===== src/rtl/eth_tx_sched_if.sv =====
// Requester/serializer handshake bundle for the 10BASE-T transmit scheduler.
// master: the scheduler; slave: the requesters and the frame serializer.
interface eth_tx_sched_if;
    logic [1:0] req;
    logic [1:0] gnt;
    logic       frame_go;
    logic       frame_done;

    modport master (
        input  req,
        input  frame_done,
        output gnt,
        output frame_go
    );

    modport slave (
        output req,
        output frame_done,
        input  gnt,
        input  frame_go
    );
endinterface


===== src/rtl/eth_tx_sched.sv =====
// eth_tx_sched: shares one frame serializer between two requesters with
// round-robin arbitration, enforces the inter-packet gap, emits normal link
// pulses while idle, supervises each frame with a watchdog and drives the
// transmit-activity indication. All outputs are registered.
module eth_tx_sched #(
    parameter int unsigned NLP_PERIOD    = 160000,
    parameter int unsigned NLP_WIDTH     = 1,
    parameter int unsigned IPG_CYCLES    = 96,
    parameter int unsigned FRAME_TIMEOUT = 16000,
    parameter int unsigned CNT_W         = 18
) (
    input  logic           clk,
    input  logic           rst_n,
    input  logic           link_en,
    eth_tx_sched_if.master bus,
    output logic           nlp_tx,
    output logic           tx_active,
    output logic           timeout_err
);

    typedef enum logic [2:0] {
        ST_IDLE = 3'd0,
        ST_GO   = 3'd1,
        ST_BUSY = 3'd2,
        ST_IPG  = 3'd3,
        ST_NLP  = 3'd4
    } state_t;

    localparam logic [CNT_W-1:0] ZERO      = {CNT_W{1'b0}};
    localparam logic [CNT_W-1:0] ONE       = CNT_W'(1);
    localparam logic [CNT_W-1:0] NLP_LAST  = CNT_W'(NLP_PERIOD - 1);
    localparam logic [CNT_W-1:0] NLPW_LAST = CNT_W'(NLP_WIDTH - 1);
    localparam logic [CNT_W-1:0] IPG_LAST  = CNT_W'(IPG_CYCLES - 1);
    localparam logic [CNT_W-1:0] TO_LAST   = CNT_W'(FRAME_TIMEOUT - 1);

    // The idle counter never runs past the NLP threshold.
    function automatic logic [CNT_W-1:0] sat_inc(input logic [CNT_W-1:0] v);
        logic [CNT_W-1:0] r;
        if (v == NLP_LAST) begin
            r = v;
        end else begin
            r = v + ONE;
        end
        return r;
    endfunction

    state_t           state_r, state_s;
    logic [CNT_W-1:0] icnt_r, icnt_s;    // idle / gap counter
    logic [CNT_W-1:0] wcnt_r, wcnt_s;    // frame watchdog, also times the link pulse
    logic             last_r, last_s;    // index of the requester granted last
    logic             win_s;
    logic [1:0]       gnt_r, gnt_s;
    logic             terr_s;
    logic             frame_go_r;
    logic             nlp_r;
    logic             active_r;
    logic             terr_r;

    // Round-robin winner: a lone request wins, on contention the one not served last wins.
    always_comb begin
        if (bus.req == 2'b11) begin
            win_s = ~last_r;
        end else if (bus.req[1]) begin
            win_s = 1'b1;
        end else begin
            win_s = 1'b0;
        end
    end

    // Next-state and counter logic of the scheduler FSM.
    always_comb begin
        state_s = state_r;
        icnt_s  = icnt_r;
        wcnt_s  = wcnt_r;
        last_s  = last_r;
        gnt_s   = gnt_r;
        terr_s  = 1'b0;
        case (state_r)
            ST_IDLE: begin
                if (!link_en) begin
                    icnt_s = ZERO;
                end else if (icnt_r == NLP_LAST) begin
                    // a due link pulse takes priority over any waiting request
                    state_s = ST_NLP;
                    wcnt_s  = ZERO;
                end else if (bus.req != 2'b00) begin
                    state_s = ST_GO;
                    icnt_s  = ZERO;
                    wcnt_s  = ZERO;
                    last_s  = win_s;
                    gnt_s   = win_s ? 2'b10 : 2'b01;
                end else begin
                    icnt_s = sat_inc(icnt_r);
                end
            end
            ST_GO: begin
                state_s = ST_BUSY;
                wcnt_s  = wcnt_r + ONE;
            end
            ST_BUSY: begin
                if (bus.frame_done) begin
                    state_s = ST_IPG;
                    gnt_s   = 2'b00;
                    icnt_s  = ZERO;
                end else if (wcnt_r == TO_LAST) begin
                    state_s = ST_IPG;
                    gnt_s   = 2'b00;
                    icnt_s  = ZERO;
                    terr_s  = 1'b1;
                end else begin
                    wcnt_s = wcnt_r + ONE;
                end
            end
            ST_IPG: begin
                if (icnt_r == IPG_LAST) begin
                    // restart the idle count so a full NLP period follows the gap
                    state_s = ST_IDLE;
                    icnt_s  = ZERO;
                end else begin
                    icnt_s = sat_inc(icnt_r);
                end
            end
            ST_NLP: begin
                if (wcnt_r == NLPW_LAST) begin
                    state_s = ST_IDLE;
                    icnt_s  = ZERO;
                    wcnt_s  = ZERO;
                end else begin
                    wcnt_s = wcnt_r + ONE;
                end
            end
            default: begin
                state_s = ST_IDLE;
                icnt_s  = ZERO;
                wcnt_s  = ZERO;
                gnt_s   = 2'b00;
            end
        endcase
    end

    // State, counters and registered outputs; outputs decode the next state.
    always_ff @(posedge clk or negedge rst_n) begin
        if (!rst_n) begin
            state_r    <= ST_IDLE;
            icnt_r     <= ZERO;
            wcnt_r     <= ZERO;
            last_r     <= 1'b1;
            gnt_r      <= 2'b00;
            frame_go_r <= 1'b0;
            nlp_r      <= 1'b0;
            active_r   <= 1'b0;
            terr_r     <= 1'b0;
        end else begin
            state_r    <= state_s;
            icnt_r     <= icnt_s;
            wcnt_r     <= wcnt_s;
            last_r     <= last_s;
            gnt_r      <= gnt_s;
            frame_go_r <= (state_s == ST_GO);
            nlp_r      <= (state_s == ST_NLP);
            active_r   <= (state_s == ST_GO) || (state_s == ST_BUSY) || (state_s == ST_IPG);
            terr_r     <= terr_s;
        end
    end

    assign bus.gnt      = gnt_r;
    assign bus.frame_go = frame_go_r;
    assign nlp_tx       = nlp_r;
    assign tx_active    = active_r;
    assign timeout_err  = terr_r;

endmodule

===== src/flat_wrapper.sv =====
// flat-port wrapper written by rule: the top's interface ports become plain ports
module eth_tx_sched_flat 
#(
    parameter int unsigned NLP_PERIOD    = 160000,
    parameter int unsigned NLP_WIDTH     = 1,
    parameter int unsigned IPG_CYCLES    = 96,
    parameter int unsigned FRAME_TIMEOUT = 16000,
    parameter int unsigned CNT_W         = 18
)
  (clk, rst_n, link_en, nlp_tx, tx_active, timeout_err, bus_req, bus_frame_done, bus_gnt, bus_frame_go);
  eth_tx_sched_if bus_i ();
  input  logic clk;
  input  logic rst_n;
  input  logic link_en;
  output logic nlp_tx;
  output logic tx_active;
  output logic timeout_err;
  input wire logic [$bits(bus_i.req)-1:0] bus_req;
  input wire logic [$bits(bus_i.frame_done)-1:0] bus_frame_done;
  output wire logic [$bits(bus_i.gnt)-1:0] bus_gnt;
  output wire logic [$bits(bus_i.frame_go)-1:0] bus_frame_go;
  assign bus_i.req = bus_req;
  assign bus_i.frame_done = bus_frame_done;
  assign bus_gnt = bus_i.gnt;
  assign bus_frame_go = bus_i.frame_go;
  eth_tx_sched #(.NLP_PERIOD(NLP_PERIOD), .NLP_WIDTH(NLP_WIDTH), .IPG_CYCLES(IPG_CYCLES), .FRAME_TIMEOUT(FRAME_TIMEOUT), .CNT_W(CNT_W)) u_core (.clk(clk), .rst_n(rst_n), .link_en(link_en), .bus(bus_i), .nlp_tx(nlp_tx), .tx_active(tx_active), .timeout_err(timeout_err));
endmodule

===== config.mk =====
export PLATFORM = asap7
export DESIGN_NAME = eth_tx_sched_flat
export DESIGN_NICKNAME = d
export VERILOG_FILES = /design/src/rtl/eth_tx_sched_if.sv /design/src/rtl/eth_tx_sched.sv /design/src/flat_wrapper.sv
export SDC_FILE = /design/constraint.sdc
export NUM_CORES = 1
export LEC_CHECK = 0
export ABC_AREA = 0
export BUFFER_PORTS_ARGS = -buffer_cell BUFx4_ASAP7_75t_R
export CORE_MARGIN = 1.2
export CORE_UTILIZATION = 40
export CORNER = WC
export DETAILED_ROUTE_END_ITERATION = 16
export GPL_TIMING_DRIVEN = 1
export PLACE_DENSITY = 0.59
export SYNTH_ARGS = -nofsm -noshare
export SYNTH_HDL_FRONTEND = slang
export SYNTH_SLANG_ARGS = --single-unit
export TNS_END_PERCENT = 30

===== constraint.sdc =====
# times in ps, capacitances in fF
create_clock -name clk -period 530 [get_ports clk]
set_input_delay 159 -clock clk [delete_from_list [all_inputs] [get_ports clk]]
set_output_delay 159 -clock clk [all_outputs]
set_load 1 [all_outputs]

---- Word level (Yosys, flattened, before mapping) ----
Index checks and enable logic that the tools add are counted.
W data, S select, Z words.
storage, ports and cells
  output and inout port bits .............. 6
  register bits ........................... 46
  logic and storage cells ................. 84
  bits of input ports ..................... 6
operators by class
  multiplexer cells ....................... 36
  bitwise gates (word level) .............. 5
  add/subtract/negate cells ............... 2
  reduce and logical (&&, ||, !) cells .... 10
  eq/ne operators ......................... 22
operators by type and width
  cell                     number
  $mux W18                 14
  $pmux W18 S5             2
  $add A18 B1 Y18 const B  2
  $mux W3                  7
  $eq A18 B14 Y1 const B   1
  $eq A18 B18 Y1 const B   1
  $eq A18 B7 Y1 const B    1
  $logic_not A18 Y1        1
  $pmux W3 S5              1
  $reduce_and A5 Y1        3
  $eq A3 B2 Y1 const B     4
  $mux W2                  6
  $ne A2 B2 Y1 const B     4
  $eq A3 B1 Y1 const B     2
  $eq A3 B3 Y1 const B     2
  $ne A3 B3 Y1 const B     2
  $pmux W2 S3              1
  $mux W1                  5
  $not A1 Y1               5
  $ne A2 B1 Y1 const B     2
  $reduce_and A4 Y1        1
  $logic_not A3 Y1         1
  $ne A3 B1 Y1 const B     1
  $ne A3 B2 Y1 const B     1
  other kinds (4)          5

---- Longest topological paths before layout ----
Gate-level depths: netlist of run 1.
  word-level depth ........................ 8
  depth in mapped cells ................... 10
  mapped depth without buffers ............ 6

---- Least setup slack after synthesis of run 1 ----
No wires, ideal clock.
  kind .................................... reg2reg
  start ................................... register u_core.icnt_r[1]
  end ..................................... register u_core.wcnt_r[12]
  required time ........................... 497.5 ps
  arrival time ............................ 530.4 ps
  stages on the path, launching flop included .. 11
  clock period less this slack ............ 562.9 ps
  library setup time ...................... 32.5 ps
  path slack .............................. -32.9 ps
  buffers on the path ..................... 4
  cell sequence ........................... DFFASRHQNx1 -> OR5x1 -> BUFx6f -> OR2x6 -> OR3x1 -> AO221x1 -> BUFx6f -> BUFx12f -> OAI21x1 -> OA211x2 -> BUFx6f
between the ends
  cells in the longest elaborated chain, start to end .. 4
  elaborated cells on any way between the ends .. 6
  those cells by class .................... eq/ne: 2; mux: 3; reduce/logical: 1
RTL lines
  what                      RTL line             source
  start: declaration        eth_tx_sched.sv:48   logic [CNT_W-1:0] icnt_r, icnt_s;
  start signal: assignment  eth_tx_sched.sv:155  icnt_r <= icnt_s;
  $eq A18 B18 Y1 *          eth_tx_sched.sv:82   end else if (icnt_r == NLP_LAST) begin
  $mux W18                  eth_tx_sched.sv:82
  $mux W18                  eth_tx_sched.sv:80   if (!link_en) begin
  $pmux W18 S5              eth_tx_sched.sv:78   case (state_r)
  end signal: assignment    eth_tx_sched.sv:156  wcnt_r <= wcnt_s;
  end: declaration          eth_tx_sched.sv:49   logic [CNT_W-1:0] wcnt_r, wcnt_s;
Every way passes the cells marked *; elsewhere a longest branch is shown, timed or not. The select of a mux whose other input is x is not followed.
A chain may end at the register's enable or synchronous reset.

---- Worst setup path after layout of run 1 ----
  start ................................... register u_core.wcnt_r[3]
  end ..................................... register u_core.wcnt_r[13]
between the ends
  cells in the longest elaborated chain, start to end .. 4
  elaborated cells on any way between the ends .. 9
  those cells by class .................... add/sub: 1; eq/ne: 2; mux: 4; reduce/logical: 2
RTL lines
  what             RTL line                                                      source
  $add A18 B1 Y18  eth_tx_sched.sv:98, eth_tx_sched.sv:111, eth_tx_sched.sv:129
  $mux W18         eth_tx_sched.sv:105                                           end else if (wcnt_r == TO_LAST) begin
  $mux W18         eth_tx_sched.sv:101                                           if (bus.frame_done) begin
  $pmux W18 S5     eth_tx_sched.sv:78
Several ways; a longest one is shown, not always the timed one. The select of a mux whose other input is x is not followed.

==> results of run 1 <==
layout make-up:
| class | count | area, µm² |
|---|---|---|
| inverters | 26 | 1.14 |
| repair buffers | 47 | 3.98 |
| flip-flops and latches | 45 | 17.1 |
| well taps | 76 | 2.22 |
| fillers | 550 | 58.0 |
| tie cells | 45 | 1.97 |
| multi-input cells | 206 | 21.9 |
| clock buffers | 6 | 0.539 |
| clock inverters | 2 | 0.160 |
state kept, by name (all words and copies together), names as in the netlist:
register	cells
u_core.state_r	2
u_core.tx_active	1
u_core.nlp_tx	1
u_core.bus.gnt	2
u_core.last_r	1
u_core.wcnt_r	18
u_core.bus.frame_go	1
u_core.icnt_r	18
u_core.timeout_err	1
cells in the mapped netlist (6+ instances only):
library cell   n  area (µm²)
INVx1         26        1.14
OA21x2        15        1.53
OR2x2         12        1.05
AND3x1        11       0.962
BUFx6f        17        2.48
BUFx3          6       0.525
NAND2x1       15        1.31
DFFASRHQNx1   45        17.1
AND4x1         8       0.816
OR3x1         19        1.66
BUFx2         12       0.875
NOR2x1        16        1.40
OA211x2       19        2.22
OAI21x1       22        2.57
OAI22x1        9        1.31
AO21x1         9       0.787
AND2x2        13        1.14
OR4x1          7       0.714
AO32x1         6       0.700
logic make-up after synthesis:
| kind of cell | synth area share |
|---|---|
| compound gates | 0.246 |
| buf+inv | 0.119 |
| flops | 0.386 |
| other cells | 0.000989 |
| simple gates | 0.248 |
power groups by stage:
stage	clock network, mW	logic (mW)	registers, mW
5_1_grt	0.0450	0.187	0.0739
2_1_floorplan	0	0.165	0.0754
3_3_place_gp	0	0.167	0.0770
6_report	0.0407	0.178	0.0731
4_1_cts	0.0416	0.169	0.0753
3_5_place_dp	0	0.168	0.0771
what timing repair did:
action / 4_1_cts / 5_1_grt
endpoints found under the setup margin: 0 / 19
setup buffers: 0 / 10
endpoints found under the hold margin: 0 / 0
gates resized for setup: 0 / 1
cell usage in the layout, fill, tap and decap left out, types with 2 or more instances in the layout:
cell type / Yosys / routed
DFFASRHQNx1: 45 / 45
TIEHIx1: 1 / 45
BUFx2: 12 / 37
INVx1: 26 / 26
OAI21x1: 22 / 22
OR3x1: 19 / 19
OA211x2: 19 / 19
NOR2x1: 16 / 16
NAND2x1: 15 / 15
OA21x2: 15 / 15
AND2x2: 13 / 13
OR2x2: 12 / 12
AND3x1: 11 / 11
BUFx4: 0 / 11
AO21x1: 9 / 9
OAI22x1: 9 / 9
AND4x1: 8 / 8
OR4x1: 7 / 7
AO32x1: 6 / 6
OR5x1: 4 / 4
NOR3x1: 4 / 4
AOI21x1: 4 / 4
AND5x1: 2 / 2
OA31x2: 2 / 2
BUFx3: 6 / 2
routing by layer:
metal | up-vias | part of all wire
M6 | 0 | 0
M4 | 13 | 0.066
M2 | 1711 | 0.41
M5 | 0 | 0.020
M1 | 1181 | -
M7 | - | 0
M3 | 120 | 0.50
critical path, delay by kind of cell (launching register included):
family,cells,cell delay [ps]
compound gates,2,60
buf+inv,1,47
flops,1,127
simple gates,4,253
worst min-delay path by stage:
stage                               to  slack [ps]  cells past startpoint         startpoint
finish                   u_core.last_r          82                      1      u_core.last_r
global route        u_core.timeout_err          85                      3     bus_frame_done
CTS                      u_core.last_r          84                      1      u_core.last_r
detailed placement       u_core.last_r          85                      1      u_core.last_r
global placement     u_core.bus.gnt[1]          84                      1  u_core.bus.gnt[1]
floorplan                u_core.last_r          79                      1      u_core.last_r
==> run metrics, run 1 <==
status=finished clean; CTS Buf Count=5; Clock Skews=11.2 ps; Post-Layout Cell Count=453; Worst-Margin Slew=159 ps; grt ovf=0; Initial DRT Pass Iterations=4; GRT busiest layer=M2; All-Layer GR Usage=0.0594; Pint=0.159 mW; diode count=0; end of the worst register-to-register path=u_core.wcnt_r[13]; Syn-to-layout area delta=10.6%; Final Hold Fails=0; DRC errors left=0; CTS max path bufs=2; M4 WL=52 µm; worst setup path endpoint=u_core.wcnt_r[13]; port bufs=11; CORE AREA=107 µm²; Setup crit start kind=register; M2 usage=0.135; Tot Pwr=0.292 mW; combinational share of power=0.610; crit path from=u_core.wcnt_r[3]; FMAX=1930 MHz; number of synthesized register bits=45; Via density=6.68; M3 routed WL=396 µm; crit-path most repeated cell=OR3x1; Final Critical Period=517 ps; CTS tree=done; crit-path cells=OR5x1 -> OR3x1 -> OR3x1 -> BUFx2 -> OR2x2 -> OAI21x1 -> OA211x2; pin count of the biggest net entering global routing=46; post-synthesis async set-or-reset flop share=1.00; kind of end point of the critical path=register; sequential area share after synthesis=0.386; H-tree depth=2; M2 wire length=325 µm; setup TNS=0 ps; fin crit share=0.976; final setup fails=0; maximum vdd drop=3200 µV; Worst path slowest cell=DFFASRHQNx1; Yosys cell types=34; Finished Core Util=0.457; clk root buf=BUFx2; reg2reg path depth=7; flop-to-flop setup slack=13 ps; worst hold slack=82.2 ps; Final Slew Violations=0; row cnt=38; Vias=3,025; Mapped Area=44.2 µm²; relative max-transition margin=0.503; share of cells above drive strength 1=0.324; cts hold-fix bufs=0; ys flop type=DFFASRHQNx1; gpl congestion=0.551; Chip Width=12.9 µm; Die Ht=12.9 µm; M4 Resource Use GR=0.0165; NetSw=0.132 mW; Finished Cell Area=48.9 µm²; Net Sw Frac=0.454; worst r2r src=u_core.wcnt_r[3]; dpl hpwl=568 µm; full die area=167 µm²; RSZ-0062 raised after global routing=yes; share of power burned in registers=0.250; critical path class=register to register; critical path's largest stage delay=127 ps; critical path arrival=576 ps; Clk pwr share=0.140; placed cell areas=47.3 µm²; Initial Util=0.414; worst hold-check path type=register to register; Nets=382; placed cells=435; Detailed Route Iter0 Violations=77; synthesized area per cell=0.141 µm²; Max Cap Viol=0; CP max FO=5; Mapped Cells=314; Skew-Pair Late Insertion Delay=87 ps; Routed Antenna Nets=0; WL/cell=1.75 µm; first-pass GRT wire length=1300 µm; fin worst setup slack=12.8 ps; Ports=12; CTS sink cnt=45; pwr dens=5960 nW/µm²; CTS clk-pin slew, worst paths=70 ps; vias in the first global route=2,804; Lkg Pwr=518 nW; data required time at the worst endpoint=589 ps; Routed WL=791 µm; Placement Setup Slack=-6.26 ps; yosys warns=1; M3 layer usage reported by global route=0.122
Power figures use the tool's default switching activity.
==> run 2, diff against run 1 <==
--- a/config.mk
+++ b/config.mk
@@ -7,11 +7,13 @@
 export LEC_CHECK = 0
 export ABC_AREA = 0
 export BUFFER_PORTS_ARGS = -buffer_cell BUFx4_ASAP7_75t_R
+export CORE_ASPECT_RATIO = 0.5
 export CORE_MARGIN = 1.2
 export CORE_UTILIZATION = 40
 export CORNER = WC
 export DETAILED_ROUTE_END_ITERATION = 16
 export GPL_TIMING_DRIVEN = 1
+export HOLD_SLACK_MARGIN = 8.0
 export PLACE_DENSITY = 0.59
 export SYNTH_ARGS = -nofsm -noshare
 export SYNTH_HDL_FRONTEND = slang
==> run metrics, run 2 (synthesized netlist as in run 1, its figures left out) <==
hold path cells=1; All-Layer GR Usage=0.0617; reg2reg path depth=7; critical path arrival=570 ps; M3 routed WL=402 µm; gpl congestion=0.569; row cnt=26; CTS Buf Count=5; Chip Width=17.3 µm; Initial DRT Pass Iterations=3; Ports=12; top flop regs=u_core.icnt_r x18, u_core.wcnt_r x18; crit path from=u_core.wcnt_r[6]; setup TNS=0 ps; clk root buf=BUFx4; min-delay src=u_core.last_r; pwr dens=6380 nW/µm²; Routed WL=818 µm; Detailed Route Iter0 Violations=99; dpl hpwl=614 µm; Final Slew Violations=0; Die Ht=9.84 µm; maximum vdd drop=2000 µV; placed cells=423; Tot Pwr=0.311 mW; Max Cap Viol=0; CTS tree=done; flop-to-flop setup slack=16 ps; WL/cell=1.90 µm; CTS sink cnt=45; relative max-transition margin=0.470; DRC errors left=0; DR top layer=M5; Final Hold Fails=0; FMAX=1940 MHz; worst r2r src=u_core.wcnt_r[6]; post-CTS sizing=0; worst hold slack=83.8 ps; CP max FO=18; full die area=170 µm²; Setup crit start kind=register; Routed Antenna Nets=0; H-tree depth=2; Initial Util=0.426; pin count of the biggest net entering global routing=46; fin crit share=0.971; CORE AREA=104 µm²; data required time at the worst endpoint=585 ps; status=finished clean; CTS max path bufs=2; M2 wire length=341 µm; vias in the first global route=2,957; Final Critical Period=514 ps; Nets=384; most frequent cells in the layout=DFFASRHQNx1, TIEHIx1, BUFx2, INVx1, OAI21x1; critical path class=register to register; Via density=7.16; Skew-Pair Late Insertion Delay=85 ps; kind of end point of the critical path=register; port bufs=11; worst hold-check path type=register to register; Worst-Margin Slew=170 ps; Finished Core Util=0.470; cts hold-fix bufs=0; RSZ-0062 raised after global routing=no; first-pass GRT wire length=1390 µm; Clock Skews=6.63 ps; share of cells above drive strength 1=0.327; Post-Layout Cell Count=431; post-CTS setup repair buffer count=0; Vias=3,088; final setup fails=0; grt ovf=0; Syn-to-layout area delta=10.3%; M4 WL=58 µm; diode count=0; Lkg Pwr=529 nW; CTS clk-pin slew, worst paths=41 ps
-- run 2: layer usage --
metal  global-route usage  up-vias
M6                      0        0
M4                 0.0162       16
M3                  0.122      128
M7                      0        -
M5                 0.0150        0
M2                  0.145     1759
M1                      -     1185
-- run 2: final timing paths --
path,endpoint
worst max-delay path,u_core.wcnt_r[0]
worst max register to register,u_core.wcnt_r[0]
max in group asynchronous,u_core.last_r
min in group asynchronous,u_core.icnt_r[0]
worst min register to register,u_core.last_r
worst min-delay path,u_core.last_r
-- run 2: worst max-delay path: stages (launching register included) --
cell and delay, ps:
DFFASRHQNx1 120, OR4x1 86, NOR3x1 44, AO21x1 46
AO221x2 53, BUFx3 57, OA21x2 47, OA21x2 31
-- run 2: stage by stage --
step,setup WS [ps],cell area [µm²]
after floorplan,-30.2,46.1
after global placement,6.64,47.7
after detailed placement,1.93,47.7
after CTS,15.7,48.8
after global routing,0.278,48.8
final,15.6,48.8
-- run 2: layout make-up --
| cell class | instances | area (µm²) |
|---|---|---|
| tie cells | 45 | 1.97 |
| flip-flops and latches | 45 | 17.1 |
| inverters | 26 | 1.14 |
| clock buffers | 8 | 1.06 |
| fillers | 550 | 55.1 |
| multi-input cells | 206 | 21.9 |
| well taps | 52 | 1.52 |
| repair buffers | 49 | 4.18 |
-- run 2: report_power, final --
group          leakage (nW)  total [mW]  switching, mW  internal (mW)
sequential             85.3      0.0761         0.0106         0.0654
clock                  19.1      0.0553         0.0258         0.0294
combinational           425       0.180         0.0971         0.0826
total                   529       0.311          0.134          0.177
